===== config.mk =====
export PLATFORM = ihp-sg13g2
export DESIGN_NAME = ifu_fetch_flat
export DESIGN_NICKNAME = d
export VERILOG_FILES = /design/src/rtl/iexec_if_t.sv /design/src/rtl/ifu_fetch.sv /design/src/flat_wrapper.sv
export SDC_FILE = /design/constraint.sdc
export NUM_CORES = 1
export LEC_CHECK = 0
export BUFFER_PORTS_ARGS = -buffer_cell sg13g2_buf_1
export CAP_MARGIN = 20
export CORE_UTILIZATION = 58
export DETAILED_ROUTE_END_ITERATION = 7
export GPL_ROUTABILITY_DRIVEN = 0
export PLACE_DENSITY_LB_ADDON = 0.12
export SYNTH_ARGS = -nofsm -noshare
export SYNTH_HDL_FRONTEND = slang
export SYNTH_SLANG_ARGS = --single-unit

===== constraint.sdc =====
create_clock -name clk -period 1.7 [get_ports clk]
set_clock_uncertainty 0.1 [all_clocks]
set_input_delay 0.255 -clock clk [delete_from_list [all_inputs] [get_ports clk]]
set_output_delay 0.255 -clock clk [all_outputs]
set_load 0.05 [all_outputs]

===== src/rtl/iexec_if_t.sv =====
// Fetch-to-execute request channel: the instruction word and its address, with a valid/ready handshake.
`ifndef RV_XLEN
`define RV_XLEN 32
`endif
`ifndef RV_IR_SIZE
`define RV_IR_SIZE 32
`endif

interface iexec_if_t;
    typedef struct packed {
        logic [`RV_IR_SIZE-1:0] ir;
        logic [`RV_XLEN-1:0]    pc;
    } req_pkt_t;

    logic     req_vld;
    logic     req_rdy;
    req_pkt_t req_pkt;

    modport master (output req_vld, output req_pkt, input req_rdy);
    modport slave  (input req_vld, input req_pkt, output req_rdy);
endinterface


===== src/rtl/ifu_fetch.sv =====
// Instruction fetch unit: owns the PC, issues in-order fetches with credit control and buffers words for execute.
// Defining IFU_BYPASS_EN lets a response reach execute in the same cycle when the buffer is empty.
`ifndef RV_XLEN
`define RV_XLEN 32
`endif
`ifndef RV_IR_SIZE
`define RV_IR_SIZE 32
`endif

module ifu_fetch #(
    parameter logic [`RV_XLEN-1:0] RESET_PC        = 32'h0000_0000,
    parameter int                  FIFO_DEPTH      = 4,
    parameter int                  MAX_OUTSTANDING = 2
) (
    input  logic                   clk,
    input  logic                   rst,
    output logic                   fch_req_vld,
    input  logic                   fch_req_rdy,
    output logic [`RV_XLEN-1:0]    fch_req_addr,
    input  logic                   fch_rsp_vld,
    input  logic [`RV_IR_SIZE-1:0] fch_rsp_data,
    input  logic                   redir_vld,
    input  logic [`RV_XLEN-1:0]    redir_pc,
    iexec_if_t.master              iexec
);
    localparam int XW = `RV_XLEN;
    localparam int IW = `RV_IR_SIZE;
    localparam int PW = $clog2(FIFO_DEPTH);
    localparam int CW = $clog2(FIFO_DEPTH + 1);
    localparam int OW = $clog2(MAX_OUTSTANDING + 1);
    localparam int QW = (MAX_OUTSTANDING > 1) ? $clog2(MAX_OUTSTANDING) : 1;

    logic [XW-1:0] pc_q, pc_d;
    logic [CW-1:0] cnt_q, cnt_d;
    logic [OW-1:0] outst_q, outst_d;
    logic [OW-1:0] disc_q, disc_d;
    logic [PW-1:0] wr_ptr_q, wr_ptr_d, rd_ptr_q, rd_ptr_d;
    logic [QW-1:0] pcq_wr_q, pcq_wr_d, pcq_rd_q, pcq_rd_d;

    logic [IW-1:0] fifo_ir [FIFO_DEPTH];
    logic [XW-1:0] fifo_pc [FIFO_DEPTH];
    logic [XW-1:0] pcq_mem [MAX_OUTSTANDING];

    logic          fch_hs, rsp_keep, byp, out_vld, fifo_push, fifo_pop;
    logic [XW-1:0] pcq_head;
    logic          unused_redir_lsb;

    function automatic logic [QW-1:0] pcq_inc(input logic [QW-1:0] p);
        return (int'(p) == MAX_OUTSTANDING - 1) ? '0 : p + QW'(1);
    endfunction

    assign unused_redir_lsb = ^redir_pc[1:0];

    // Words still owed to the buffer (in flight minus those to be dropped) count against its free space.
    assign fch_req_vld  = !rst && (int'(outst_q) < MAX_OUTSTANDING)
                       && (int'(outst_q) - int'(disc_q) + int'(cnt_q) < FIFO_DEPTH);
    assign fch_req_addr = pc_q;
    assign fch_hs       = fch_req_vld && fch_req_rdy;

    assign pcq_head = pcq_mem[pcq_rd_q];
    assign rsp_keep = fch_rsp_vld && !redir_vld && (disc_q == '0);

`ifdef IFU_BYPASS_EN
    assign byp = rsp_keep && (cnt_q == '0);
`else
    assign byp = 1'b0;
`endif

    assign out_vld   = (cnt_q != '0) || byp;
    assign fifo_pop  = out_vld && iexec.req_rdy && !byp;
    assign fifo_push = rsp_keep && !(byp && iexec.req_rdy);

    assign iexec.req_vld    = out_vld;
    assign iexec.req_pkt.ir = byp ? fch_rsp_data : fifo_ir[rd_ptr_q];
    assign iexec.req_pkt.pc = byp ? pcq_head : fifo_pc[rd_ptr_q];

    always_comb begin
        pc_d     = pc_q;
        cnt_d    = cnt_q + CW'(fifo_push) - CW'(fifo_pop);
        outst_d  = outst_q + OW'(fch_hs) - OW'(fch_rsp_vld);
        disc_d   = disc_q;
        wr_ptr_d = fifo_push ? wr_ptr_q + PW'(1) : wr_ptr_q;
        rd_ptr_d = fifo_pop ? rd_ptr_q + PW'(1) : rd_ptr_q;
        pcq_wr_d = fch_hs ? pcq_inc(pcq_wr_q) : pcq_wr_q;
        pcq_rd_d = fch_rsp_vld ? pcq_inc(pcq_rd_q) : pcq_rd_q;

        if (fch_hs) begin
            pc_d = pc_q + XW'(4);
        end
        if (fch_rsp_vld && (disc_q != '0)) begin
            disc_d = disc_q - OW'(1);
        end
        // Everything still in flight after this cycle belongs to the old stream.
        if (redir_vld) begin
            pc_d     = {redir_pc[XW-1:2], 2'b00};
            disc_d   = outst_d;
            cnt_d    = '0;
            wr_ptr_d = '0;
            rd_ptr_d = '0;
        end
    end

    always_ff @(posedge clk) begin
        if (rst) begin
            pc_q     <= RESET_PC;
            cnt_q    <= '0;
            outst_q  <= '0;
            disc_q   <= '0;
            wr_ptr_q <= '0;
            rd_ptr_q <= '0;
            pcq_wr_q <= '0;
            pcq_rd_q <= '0;
        end else begin
            pc_q     <= pc_d;
            cnt_q    <= cnt_d;
            outst_q  <= outst_d;
            disc_q   <= disc_d;
            wr_ptr_q <= wr_ptr_d;
            rd_ptr_q <= rd_ptr_d;
            pcq_wr_q <= pcq_wr_d;
            pcq_rd_q <= pcq_rd_d;
        end
    end

    always_ff @(posedge clk) begin
        if (fifo_push) begin
            fifo_ir[wr_ptr_q] <= fch_rsp_data;
            fifo_pc[wr_ptr_q] <= pcq_head;
        end
        if (fch_hs) begin
            pcq_mem[pcq_wr_q] <= pc_q;
        end
    end

    a_no_overflow: assert property (@(posedge clk) disable iff (rst)
        !(fifo_push && !fifo_pop && (cnt_q == CW'(FIFO_DEPTH))));
    a_no_stray_rsp: assert property (@(posedge clk) disable iff (rst)
        !(fch_rsp_vld && (outst_q == '0)));
endmodule


===== src/flat_wrapper.sv =====
// flat-port wrapper written by rule: the top's interface ports become plain ports
module ifu_fetch_flat 
#(
    parameter logic [`RV_XLEN-1:0] RESET_PC        = 32'h0000_0000,
    parameter int                  FIFO_DEPTH      = 4,
    parameter int                  MAX_OUTSTANDING = 2
)
  (clk, rst, fch_req_vld, fch_req_rdy, fch_req_addr, fch_rsp_vld, fch_rsp_data, redir_vld, redir_pc, iexec_req_vld, iexec_req_pkt, iexec_req_rdy);
  iexec_if_t iexec_i ();
  input  logic clk;
  input  logic rst;
  output logic fch_req_vld;
  input  logic fch_req_rdy;
  output logic [`RV_XLEN-1:0] fch_req_addr;
  input  logic fch_rsp_vld;
  input  logic [`RV_IR_SIZE-1:0] fch_rsp_data;
  input  logic redir_vld;
  input  logic [`RV_XLEN-1:0] redir_pc;
  output wire logic [$bits(iexec_i.req_vld)-1:0] iexec_req_vld;
  output wire logic [$bits(iexec_i.req_pkt)-1:0] iexec_req_pkt;
  input wire logic [$bits(iexec_i.req_rdy)-1:0] iexec_req_rdy;
  assign iexec_req_vld = iexec_i.req_vld;
  assign iexec_req_pkt = iexec_i.req_pkt;
  assign iexec_i.req_rdy = iexec_req_rdy;
  ifu_fetch #(.RESET_PC(RESET_PC), .FIFO_DEPTH(FIFO_DEPTH), .MAX_OUTSTANDING(MAX_OUTSTANDING)) u_core (.clk(clk), .rst(rst), .fch_req_vld(fch_req_vld), .fch_req_rdy(fch_req_rdy), .fch_req_addr(fch_req_addr), .fch_rsp_vld(fch_rsp_vld), .fch_rsp_data(fch_rsp_data), .redir_vld(redir_vld), .redir_pc(redir_pc), .iexec(iexec_i));
endmodule

### After elaboration in Yosys (flattened, before gate mapping)

Memory sizes are Yosys's and may differ from the RTL's. A register that Yosys moved wholly into a read port is not among the register bits.
Cells that the tools add are included.

| operators by class | value |
|---|---|
| add/subtract/negate cells | 12 |
| order comparisons | 2 |
| muxes and demuxes | 16 |
| reduce and logical (&&, ||, !) cells | 15 |

Operators by type and width:

| kind | number |
|---|---|
| 32-bit two-way mux | 2 |
| 32-bit by 3-bit adder with 32-bit output (second input constant) | 1 |
| 32-bit by 4-bit adder with 32-bit output | 1 |
| 32-bit by 4-bit less-than comparator with 1-bit output (second input constant) | 1 |
| 2-bit two-way mux | 6 |
| 1-bit two-way mux | 8 |
| 1-bit logical AND | 7 |
| 2-bit nonzero test | 3 |
| 2-bit by 1-bit adder with 2-bit output (second input constant) | 2 |
| 3-bit by 1-bit adder with 3-bit output | 1 |
| 3-bit nonzero test | 1 |
| 2-bit by 2-bit subtractor with 3-bit output | 1 |
| 3-bit by 1-bit subtractor with 3-bit output | 1 |
| 1-bit adder (second input constant) | 2 |
| 2-bit by 1-bit adder with 2-bit output | 1 |
| 1-bit zero test | 2 |
| 2-bit zero test | 1 |
| 2-bit less-than comparator (second input constant) | 1 |
| 2-bit OR reduction | 1 |
| 2-bit by 1-bit subtractor with 2-bit output | 1 |
| 2-bit by 1-bit subtractor with 2-bit output (second input constant) | 1 |

| word-level totals | value |
|---|---|
| RAM bits | 320 |
| memories kept | 3 |
| output and inout bits | 98 |
| logic and storage cells | 57 |
| register bits after elaboration | 45 |

Memories:

| name | words | bits a word | read ports | clocked after memory_dff | write ports | RTL line | source |
|---|---|---|---|---|---|---|---|
| u_core.fifo_ir | 4 | 32 | 1 | 1 | 1 | ifu_fetch.sv:40 | `logic [IW-1:0] fifo_ir [FIFO_DEPTH];` |
| u_core.fifo_pc | 4 | 32 | 1 | 1 | 1 | ifu_fetch.sv:41 | `logic [XW-1:0] fifo_pc [FIFO_DEPTH];` |
| u_core.pcq_mem | 2 | 32 | 1 | 1 | 1 | ifu_fetch.sv:42 | `logic [XW-1:0] pcq_mem [MAX_OUTSTANDING];` |

### Depth between registers and ports, before layout

Gate-level depths: netlist (run 1).

| depth | value |
|---|---|
| depth in word-level cells | 8 |
| mapped depth | 10 |

### Worst setup path before layout (run 1)

No wires, ideal clock.

| timing | value |
|---|---|
| path kind | reg2reg |
| start | reg u_core.pc_q[9] (netlist: u_core.fch_req_addr[9]) |
| end | reg u_core.pc_q[27] (netlist: u_core.fch_req_addr[27]) |
| required time | 1.472 ns |
| library setup time | 0.128 ns |
| path buffers | 3 |
| cell stages (with the launch flop) | 10 |
| arrival time | 1.389 ns |
| path slack | 0.082 ns |
| cells stage by stage | dfrbpq_1 buf_4 nand4_1 nor3_2 and4_1 buf_2 buf_8 nand4_1 xor2_1 o21ai_1 |

| on the way | value |
|---|---|
| longest elaborated chain between the ends | 3 |

Ends and longest elaborated chain:

| what | RTL line | source |
|---|---|---|
| start, declared | ifu_fetch.sv:33 | `logic [XW-1:0] pc_q, pc_d;` |
| start signal, assigned | ifu_fetch.sv:114 | `pc_q <= pc_d;` |
| 32-bit by 3-bit adder with 32-bit output | ifu_fetch.sv:88 | `pc_d = pc_q + XW'(4);` |
| 32-bit two-way mux | ifu_fetch.sv:87 | `if (fch_hs) begin` |
| 32-bit two-way mux | ifu_fetch.sv:94 | `if (redir_vld) begin` |

Every way passes these cells. The select of a mux whose other input is x is not followed.
A chain may end at the register's enable or synchronous reset.

==> summary.txt, run 1 <==
Outcome
  – Status: finished, final reports clean

Power and ir drop
  – PD cells: 645.0 nW/um2
  – Switching part of the total power: 19.45%
  – Pint: 19.11 mW
  – Switching pwr: 4.616 mW
  – Combinational fraction of design power: 15.1%
  – Worst vdd ir: 8732 uV
  – Leakage power: 1048 nW
  – Total power: 23.73 mW
  – Clock power share: 29.2%
  – Part of the power in registers: 55.7%

Routing
  – Residual DRC: 0
  – Drt via density: 5.560
  – Total wire length: 49090 um
  – Routed WL per cell: 25.94 um
  – Post-DRT Antenna Nets: 0
  – Total iterations of the first detailed-routing run: 4
  – Vias: 10520
  – Drt initial violations: 451

Die
  – Die Y: 258.9 um
  – Starting Density: 59.40%
  – N_taps: 0
  – Floorplan die width: 258.9 um
  – Total die area: 67010 um2
  – Row count: 58
  – CORE AREA: 48930 um2
  – Num ports: 168

Cells and area
  – Layout fillers: 1910
  – Share of cells above drive strength 1: 9.619%
  – Final net count: 1960
  – Finished Cell Area: 36790 um2
  – Layout area overhead: 26.55%
  – Antenna Cells: 0

Setup path
  – CP Class: flip-flop to output port
  – Slowest CP cell: mux4_1
  – Crit-path max FO: 8
  – Startpoint types: flip-flop
  – Critical-path cell list: buf_8, buf_4, buf_4, mux4_1, buf_8
  – Req. time, crit path: 1.34 ns
  – CP arrival: 1.26 ns
  – CP max stage delay: 0.25 ns
  – Critical path capture point type: output port
  – R2r setup slk: 0.09 ns

Global route
  – First-pass GRT wire length: 77030 um
  – Grt ovf: 0
  – Initial antenna violation count: 0
  – Total GRT Usage: 9.608%
  – Largest net degree at the start of global routing: 9
  – Vias in the first global route: 11330

Flow run
  – Maxcap violations: 0

Timing
  – Fin crit share: 95.07%
  – Final Hold Viols: 0
  – Slack of the critical path: 0.08381 ns
  – Hold_ws: 0.02906 ns
  – Pins over their fanout limit: 0
  – Post-layout min period: 1.616 ns
  – Slew HR: 88.32%
  – Least-Margin Pin Slew: 0.2928 ns
  – Setup violations, final: 0
  – Max Clock Freq: 618.7 MHz
  – Setup_tns: 0 ns
  – RSZ-0062 raised after global routing: true
  – Pins over their slew limit: 0

Clock network
  – Clock Latency Late Sink: 0.32 ns
  – Num CTS Buffers: 54
  – Clock sinks: 354
  – CTS tree: done
  – Max clock buf depth: 3
  – H-tree depth: 3
  – Register clock-pin slew on the reported worst setup and hold paths: 0.03 ns
  – CTS root buffer: buf_8

Synth
  – Xor/xnor cell area share of the yosys netlist: 1.748%
  – Area share of the largest cell type after synthesis: 59.66%
  – Netlist Area Pre-Place: 29070 um2
  – Main combinational cell family by area after synthesis: multiplexers
  – Post-synthesis compound-gate area fraction: 6.747%
  – Most frequent cell after synthesis: dfrbpq_1
  – Warnings from Yosys: 1
  – Post-synthesis simple-gate area fraction: 7.846%
  – Synth Register Bits: 354
  – Dominant synthesized flop cell: dfrbpq_1
  – Mean post-synth cell area: 23.33 um2
  – Sequential area share after synthesis: 59.66%
  – Library cells used by synthesis: 34
  – Most common library cells after synthesis: dfrbpq_1 (354), mux2_1 (189), o21ai_1 (128)
  – Synth area leader: dfrbpq_1
  – Synth top area cells: dfrbpq_1 (60%), mux2_1 (12%), mux4_1 (8.1%)
  – Gate Count Post-Synth: 1246
  – Multiplexer share of the synthesized area: 19.92%

Placement
  – Cell Area, Placed: 34070 um2
  – Worst slack at placement: 0.07501 ns
  – Dpl hpwl: 37630 um
  – IO Port Bufs: 161

Worst hold path
  – Worst Hold Class: primary input to flip-flop
## state kept, by name (all words and copies together), names as in the netlist, named ones only
name / count
u_core.fch_req_addr: 30
u_core.pcq_wr_q: 1
u_core.outst_q: 2
u_core.fifo_pc: 120
u_core.fifo_ir: 128
u_core.rd_ptr_q: 2
u_core.disc_q: 2
u_core.cnt_q: 3
u_core.pcq_rd_q: 1
u_core.pcq_mem: 60
u_core.wr_ptr_q: 2
## cells in the final DEF, fill, tap and decap left out, types with 7 or more instances in the layout
cell type / n
buf_2: 33
mux4_1: 62
buf_8: 73
nor2_1: 45
nor3_1: 7
nand3_1: 19
tiehi: 354
o21ai_1: 128
inv_1: 7
buf_16: 49
buf_1: 216
dfrbpq_1: 351
nor2b_1: 35
xor2_1: 29
mux2_1: 189
nand4_1: 15
a21oi_1: 83
nand2_1: 113
buf_4: 18
dlygate4sd3_1: 11
and2_1: 16
## cells by family (layout without fill, tap and decap cells)
logic type | count (synthesis) | after routing
AO/OA/AOI/OAI | 215 | 215
XOR/XNOR | 35 | 35
buffers and inverters | 118 | 408
flip-flops | 354 | 354
multiplexers | 251 | 251
other | 2 | 358
AND/OR/NAND/NOR | 271 | 271
## routing by layer
metal   GRT usage (%)  vias to the layer above  wire [um]
Metal5              0                        -          0
Metal4       0.006450                        0        647
Metal3          15.35                      124      21400
Metal2          23.88                     4692      27040
Metal1              -                     5703          -
## cell type report
type | instances | area, um2 | share of cell area (%)
clock buffer | 58 | 2435 | 6.619
multi-input combinational | 772 | 10540 | 28.66
timing repair buffer | 342 | 3818 | 10.38
tie | 358 | 2598 | 7.063
inverter | 8 | 45.36 | 0.1233
sequential | 354 | 17350 | 47.16
## worst max-delay path, delay by kind of cell, from the launching register on
kind | cells | cell delay (ns)
buffers and inverters | 4 | 0.48
multiplexers | 1 | 0.25
flip-flops | 1 | 0.20
## stage by stage
| step | instances | utilization [%] |
|---|---|---|
| floorplan | 1602 | - |
| global placement | 1819 | 69.61 |
| detailed placement | 1819 | 69.61 |
| CTS | 1887 | 74.96 |
| global route | 1892 | 75.18 |
| finish | 1892 | 75.18 |
## power groups by stage
stage               Sequential (mW)  Clock (mW)  Combinational (mW)
floorplan                      13.2           0                2.25
CTS                            13.2        6.99                3.61
detailed placement             13.3           0                3.58
finish                         13.2        6.92                3.59
global route                   13.3        7.28                3.84
global placement               13.3           0                3.52
## path summary, 6_finish.rpt
kind                            cells past startpoint                                   to                             from
worst max-delay path                                5                    iexec_req_pkt[38]                        flip-flop
worst min register to register                      2      u_core.fifo_pc[1][16]$_DFFE_PP_  u_core.fifo_pc[1][16]$_DFFE_PP_
worst max register to register                     10      u_core.pcq_mem[1][31]$_DFFE_PP_     u_core.outst_q[0]$_SDFF_PP0_
worst min-delay path                                3  u_core.fch_req_addr[5]$_SDFFE_PP0P_                      redir_pc[5]
## timing repair
action | 4_1_cts | 5_1_grt
gates resized for setup | 10 | 13
hold buffers | 9 | 2
pin swaps | 1 | 1
hold endpoints to repair | 9 | 2
setup buffers | 1 | 3
setup endpoints to repair | 33 | 34
Power figures use the tool's default switching activity.
==> run 2: changes to the inputs <==
CORE_UTILIZATION = 35   (was 58)
CTS_CLUSTER_SIZE = 6   (was unset)
GPL_TIMING_DRIVEN = 0   (was unset)
==> summary.txt, run 2 (synthesis results as in run 1) <==
Outcome
  – Status: finished, violations left
  – Failing checks: fanout limit

Setup path
  – Critical-path cell list: buf_4, buf_8, o21ai_1, a22oi_1, a221oi_1, buf_2, buf_8, buf_16, buf_16
  – Startpoint types: flip-flop
  – CP max stage delay: 0.17 ns (-0.08 ns)
  – Crit-path max FO: 8 (unchanged)
  – Slowest CP cell: a221oi_1
  – Crit path depth: 9 (+4)
  – CP top delay family: buffers and inverters
  – CP Class: flip-flop to output port
  – CP arrival: 1.27 ns (about the same)
  – Critical path capture point type: output port
  – R2R depth: 11 (+1)
  – CP bufs+invs: 6 (+2)
  – Req. time, crit path: 1.34 ns (about the same)

Cells and area
  – Reg with most FFs: u_core.fifo_ir
  – Share of cells above drive strength 1: 14.23% (+4.6 points)
  – Layout fillers: 4570 (+140%)
  – Most common cell after layout, fill and taps aside: tiehi
  – Most frequent cells in the layout: tiehi (354), dfrbpq_1 (338), buf_1 (195)
  – Antenna Cells: 0 (unchanged)
  – Layout area overhead: 32.91%
  – Largest register FFs: 128 (unchanged)
  – Final Non-Filler Cells: 1953 (+3.2%)
  – Final net count: 2020 (+3.1%)
  – Largest regs: u_core.fifo_ir x128, u_core.fifo_pc x120, u_core.pcq_mem x60

Timing
  – Pins over their slew limit: 0 (unchanged)
  – Setup violations, final: 0 (unchanged)
  – RSZ-0062 raised after global routing: true
  – Setup_tns: 0 ns (unchanged)
  – Least-Margin Pin Slew: 0.3257 ns (+0.03286 ns)
  – Slew HR: 87.01% (-1.3 points)
  – Final Hold Viols: 0 (unchanged)
  – Max Clock Freq: 615.2 MHz (-0.57%)
  – Post-layout min period: 1.625 ns (+0.009246 ns)
  – Fin crit share: 95.61% (+0.54 points)
  – Pins over their fanout limit: 1 (+1)

Power and ir drop
  – Switching part of the total power: 19.67% (+0.22 points)
  – Part of the power in registers: 50.2% (-5.5 points)
  – Clock power share: 37.3% (+8.1 points)
  – Worst vdd ir: 15270 uV (+75%)
  – Leakage power: 2970 nW (+180%)
  – Total power: 26.35 mW (+11%)
  – Combinational fraction of design power: 12.5% (-2.6 points)
  – PD cells: 682.2 nW/um2 (+5.8%)
  – Pint: 21.17 mW (+11%)
  – Switching pwr: 5.184 mW (+12%)

Routing
  – WL Metal3: 27680 um (+29%)
  – Residual DRC: 0 (unchanged)
  – Vias: 10730 (+2.0%)
  – Drt via density: 5.494 (-1.2%)
  – Total wire length: 61520 um (+25%)
  – Total iterations of the first detailed-routing run: 4 (unchanged)
  – Drt initial violations: 431 (-4.4%)
  – Metal4 WL: 658 um (+1.7%)
  – Routed WL per cell: 31.50 um (+21%)
  – Post-DRT Antenna Nets: 0 (unchanged)
  – Metal2 WL: 33180 um (+23%)

Clock network
  – Register clock-pin slew on the reported worst setup and hold paths: 0.02 ns (about the same)
  – CTS root buffer: buf_16
  – CTS tree: done
  – Num CTS Buffers: 76 (+41%)
  – Clock Latency Late Sink: 0.31 ns (about the same)
  – Max clock buf depth: 3 (unchanged)
  – H-tree depth: 4 (+1)
  – Clock sinks: 354 (unchanged)

Placement
  – IO Port Bufs: 157 (-2.5%)
  – Placed instance count: 1840 (+1.2%)
  – Dpl hpwl: 45760 um (+22%)

Die
  – Row count: 75 (+29%)
  – Starting Density: 35.66% (-24 points)
  – N_taps: 0 (unchanged)
  – Floorplan die width: 323.2 um (+25%)
  – Num ports: 168 (unchanged)
  – CORE AREA: 81510 um2 (+67%)
  – Total die area: 104500 um2 (+56%)
  – Die Y: 323.2 um (+25%)

Global route
  – Total GRT Usage: 7.728% (-1.9 points)
  – First-pass GRT wire length: 91210 um (+18%)
  – Largest net degree at the start of global routing: 17 (+8)
  – Initial antenna violation count: 0 (unchanged)
  – Vias in the first global route: 11900 (+5.0%)
  – Grt ovf: 0 (unchanged)

Worst hold path
  – Hold Path Depth: 3 (unchanged)
  – Worst Hold Class: primary input to flip-flop

Flow run
  – Maxcap violations: 0 (unchanged)
## run 2: worst min-delay path, stage by stage
cell and delay, ns:
buf_1 0.06, o21ai_1 0.08, a21oi_1 0.03
## run 2: power by group through the flow
stage / Sequential, mW / Combinational, mW / Clock, mW
floorplan: 13.2 / 2.25 / 0
global placement: 13.3 / 3.00 / 0
detailed placement: 13.3 / 3.06 / 0
CTS: 13.2 / 3.25 / 9.97
global route: 13.3 / 3.57 / 10.3
finish: 13.2 / 3.29 / 9.84
## run 2: final cells by class
cell class	count	area, um2	share of cell area (%)
Clock buffer	81	3674	9.510
Inverter	8	45.36	0.1174
Timing Repair Buffer	277	3148	8.148
Sequential cell	354	17370	44.96
Tie cell	358	2598	6.725
Multi-Input combinational cell	772	10560	27.33
Buffer	103	1239	3.208
## run 2: final timing paths
check                                                            to  slack [ns]                      startpoint
worst min-delay path            u_core.fch_req_addr[6]$_SDFFE_PP0P_        0.05                     redir_pc[6]
worst max register to register  u_core.fch_req_addr[8]$_SDFFE_PP0P_        0.09      u_core.cnt_q[1]$_SDFF_PP0_
worst max-delay path                                    fch_req_vld        0.07      u_core.cnt_q[1]$_SDFF_PP0_
worst min register to register       u_core.fifo_pc[2][6]$_DFFE_PP_        0.18  u_core.fifo_pc[2][6]$_DFFE_PP_
## run 2: timing repair
item / in CTS / in global routing
cloned: 0 / 0
hold buffers: 14 / 0
resized for setup: 157 / 106
pin swaps: 7 / 15
setup buffers: 15 / 12
endpoints found under the hold margin: 15 / 0
endpoints found under the setup margin: 332 / 290
## run 2: metal layers
layer   share of wire (%)  global-route usage [%]  up-vias
Metal3                 45                   12.67       78
Metal4                1.1                       0        0
Metal5                  0                       0        -
Metal1                  -                       -     5838
Metal2                 54                   18.77     4814
## run 2: per-stage QoR
step | utilization (%) | instance area (um2) | hold slack (ns) | setup WS (ns)
after floorplan | - | 31650 | 0.1622 | 0.08236
after detailed placement | 40.95 | 33380 | 0.1754 | -0.7696
final | 47.40 | 38630 | 0.04869 | 0.07457
after global routing | 47.40 | 38630 | 0.01555 | -0.04248
after global placement | 40.23 | 32790 | 0.1721 | -0.3527
after CTS | 46.72 | 38080 | 0.002804 | -0.06028
==> run 3: changes to the inputs <==
REMOVE_ABC_BUFFERS = 1   (was unset)
==> summary.txt, run 3 (synthesis results as in run 1) <==
Global route
  – Grt ovf: 0 (unchanged)
  – Total GRT Usage: 7.571% (-0.16 points)
  – Largest net degree at the start of global routing: 17 (unchanged)
  – Vias in the first global route: 11640 (-2.2%)
  – First-pass GRT wire length: 89370 um (-2.0%)
  – Initial antenna violation count: 0 (unchanged)

Clock network
  – Clock sinks: 354 (unchanged)
  – CTS root buffer: buf_16
  – Register clock-pin slew on the reported worst setup and hold paths: 0.02 ns (about the same)
  – CTS tree: done
  – Clock Latency Late Sink: 0.32 ns (about the same)
  – Max clock buf depth: 3 (unchanged)
  – H-tree depth: 4 (unchanged)
  – Num CTS Buffers: 76 (unchanged)

Power and ir drop
  – Switching part of the total power: 19.59% (-0.081 points)
  – Switching pwr: 5.130 mW (-1.1%)
  – Combinational fraction of design power: 11.8% (-0.7 points)
  – Part of the power in registers: 50.5% (+0.3 points)
  – PD cells: 694.8 nW/um2 (+1.8%)
  – Clock power share: 37.7% (+0.4 points)
  – Worst vdd ir: 6973 uV (-54%)
  – Total power: 26.19 mW (-0.64%)
  – Leakage power: 2998 nW (+0.97%)
  – Pint: 21.05 mW (-0.54%)

Flow run
  – Maxcap violations: 0 (unchanged)

Die
  – Row count: 75 (unchanged)
  – Total die area: 104500 um2 (unchanged)
  – Floorplan die width: 323.2 um (unchanged)
  – N_taps: 0 (unchanged)
  – CORE AREA: 81510 um2 (unchanged)
  – Num ports: 168 (unchanged)
  – Die Y: 323.2 um (unchanged)
  – Starting Density: 35.66% (unchanged)

Routing
  – Post-DRT Antenna Nets: 0 (unchanged)
  – Vias: 10710 (-0.20%)
  – Routed WL per cell: 31.31 um (-0.60%)
  – Total wire length: 60370 um (-1.9%)
  – Drt initial violations: 342 (-21%)
  – Total iterations of the first detailed-routing run: 4 (unchanged)
  – Residual DRC: 0 (unchanged)
  – Drt via density: 5.554 (+1.1%)

Outcome
  – Failing checks: fanout limit
  – Status: finished, violations left

Setup path
  – CP bufs+invs: 1 (-5)
  – Most frequent cell on the critical path: nand4_1
  – Req. time, crit path: 1.78 ns (+0.44 ns)
  – CP arrival: 1.69 ns (+0.42 ns)
  – Startpoint types: flip-flop
  – CP top delay family: simple AND/OR/NAND/NOR gates
  – Crit-path max FO: 5 (-3)
  – Critical path capture point type: flip-flop
  – CP max stage delay: 0.28 ns (+0.11 ns)
  – Critical-path cell list: nand4_1, nor3_2, and4_2, buf_2, nand4_1, xor2_1, a21oi_1
  – CP Class: flip-flop to flip-flop
  – Slowest CP cell: and4_2

Timing
  – Max Clock Freq: 620.6 MHz (+0.87%)
  – Pins over their slew limit: 0 (unchanged)
  – Final Hold Viols: 0 (unchanged)
  – Pins over their fanout limit: 1 (unchanged)
  – Slew HR: 89.17% (+2.2 points)
  – Least-Margin Pin Slew: 0.2716 ns (-0.05407 ns)
  – Fin crit share: 94.79% (-0.82 points)
  – Post-layout min period: 1.611 ns (-0.01400 ns)
  – Setup violations, final: 0 (unchanged)

Placement
  – Placed instance count: 1786 (-2.9%)
  – Dpl hpwl: 44500 um (-2.8%)
  – IO Port Bufs: 161 (+2.5%)

Cells and area
  – Largest regs: u_core.fifo_ir x128, u_core.fifo_pc x120, u_core.pcq_mem x60
  – Largest register FFs: 128 (unchanged)
  – Final Non-Filler Cells: 1928 (-1.3%)
  – Antenna Cells: 0 (unchanged)
  – Share of cells above drive strength 1: 12.55% (-1.7 points)
  – Most common cell after layout, fill and taps aside: tiehi
  – Reg with most FFs: u_core.fifo_ir
  – Final net count: 1995 (-1.2%)
  – Layout area overhead: 29.66%
  – Most frequent cells in the layout: tiehi (354), dfrbpq_1 (340), buf_1 (206)

Worst hold path
  – Worst Hold Class: primary input to flip-flop
[run 3: worst paths after layout]
| path | cells after the start | slack [ns] | end | from |
|---|---|---|---|---|
| min | 3 | 0.05 | u_core.fch_req_addr[26]$_SDFFE_PP0P_ | redir_pc[26] |
| max reg2reg | 7 | 0.09 | u_core.fch_req_addr[29]$_SDFFE_PP0P_ | u_core.fch_req_addr[16]$_SDFFE_PP0P_ |
| max | 7 | 0.09 | u_core.fch_req_addr[29]$_SDFFE_PP0P_ | u_core.fch_req_addr[16]$_SDFFE_PP0P_ |
| min reg2reg | 2 | 0.18 | u_core.fifo_pc[2][21]$_DFFE_PP_ | u_core.fifo_pc[2][21]$_DFFE_PP_ |
[run 3: layout make-up]
cell class / instances / area [um2]
Clock buffer: 81 / 3674
Fill cell: 4633 / 43820
Inverter: 8 / 45.36
Multi-Input combinational cell: 772 / 10570
Sequential cell: 354 / 17370
Tie cell: 358 / 2598
Timing Repair Buffer: 355 / 3440
[run 3: power by group through the flow]
| stage | Clock [mW] | Sequential [mW] | Combinational (mW) |
|---|---|---|---|
| 2_1_floorplan | 0 | 13.3 | 2.21 |
| 3_3_place_gp | 0 | 13.3 | 3.00 |
| 3_5_place_dp | 0 | 13.3 | 2.93 |
| 4_1_cts | 9.96 | 13.2 | 3.06 |
| 5_1_grt | 10.3 | 13.3 | 3.37 |
| 6_report | 9.86 | 13.2 | 3.10 |
[run 3: per-layer routing]
| layer | track usage, % | wire (um) | part of all wire [%] |
|---|---|---|---|
| Metal2 | 16.78 | 30120 | 50 |
| Metal5 | 0 | 0 | 0 |
| Metal3 | 13.64 | 29620 | 49 |
| Metal4 | 0.07720 | 628 | 1.0 |
[run 3: what timing repair did]
| item | 4_1_cts | 5_1_grt |
|---|---|---|
| setup buffers | 26 | 29 |
| hold endpoints to repair | 13 | 0 |
| hold buffers | 13 | 0 |
| gates resized for setup | 142 | 81 |
| cloned | 0 | 0 |
| setup endpoints to repair | 352 | 219 |
| pin swaps | 8 | 11 |
[run 3: worst register-to-register path: cells and delay by family, from the launching register on]
| kind | cells | stage delay (ns) |
|---|---|---|
| XOR/XNOR | 1 | 0.13 |
| buffers and inverters | 1 | 0.13 |
| AND/OR/NAND/NOR | 4 | 0.81 |
| flip-flops | 1 | 0.23 |
| AO/OA/AOI/OAI | 1 | 0.08 |
[run 3: per-stage QoR]
stage / util, % / cell area (um2) / hold WS (ns) / worst slack [ns] / TNS [ns]
2_1_floorplan: - / 30530 / 0.1622 / -2.782 / -677.25
3_3_place_gp: 38.88 / 31700 / 0.1715 / -6.568 / -1560.78
3_5_place_dp: 40.07 / 32660 / 0.1757 / -0.8284 / -136.03
4_1_cts: 45.62 / 37180 / 0.0004667 / 0.002530 / 0
5_1_grt: 46.24 / 37690 / 0.004321 / -0.003890 / -0.006189
6_report: 46.24 / 37690 / 0.04606 / 0.08857 / 0
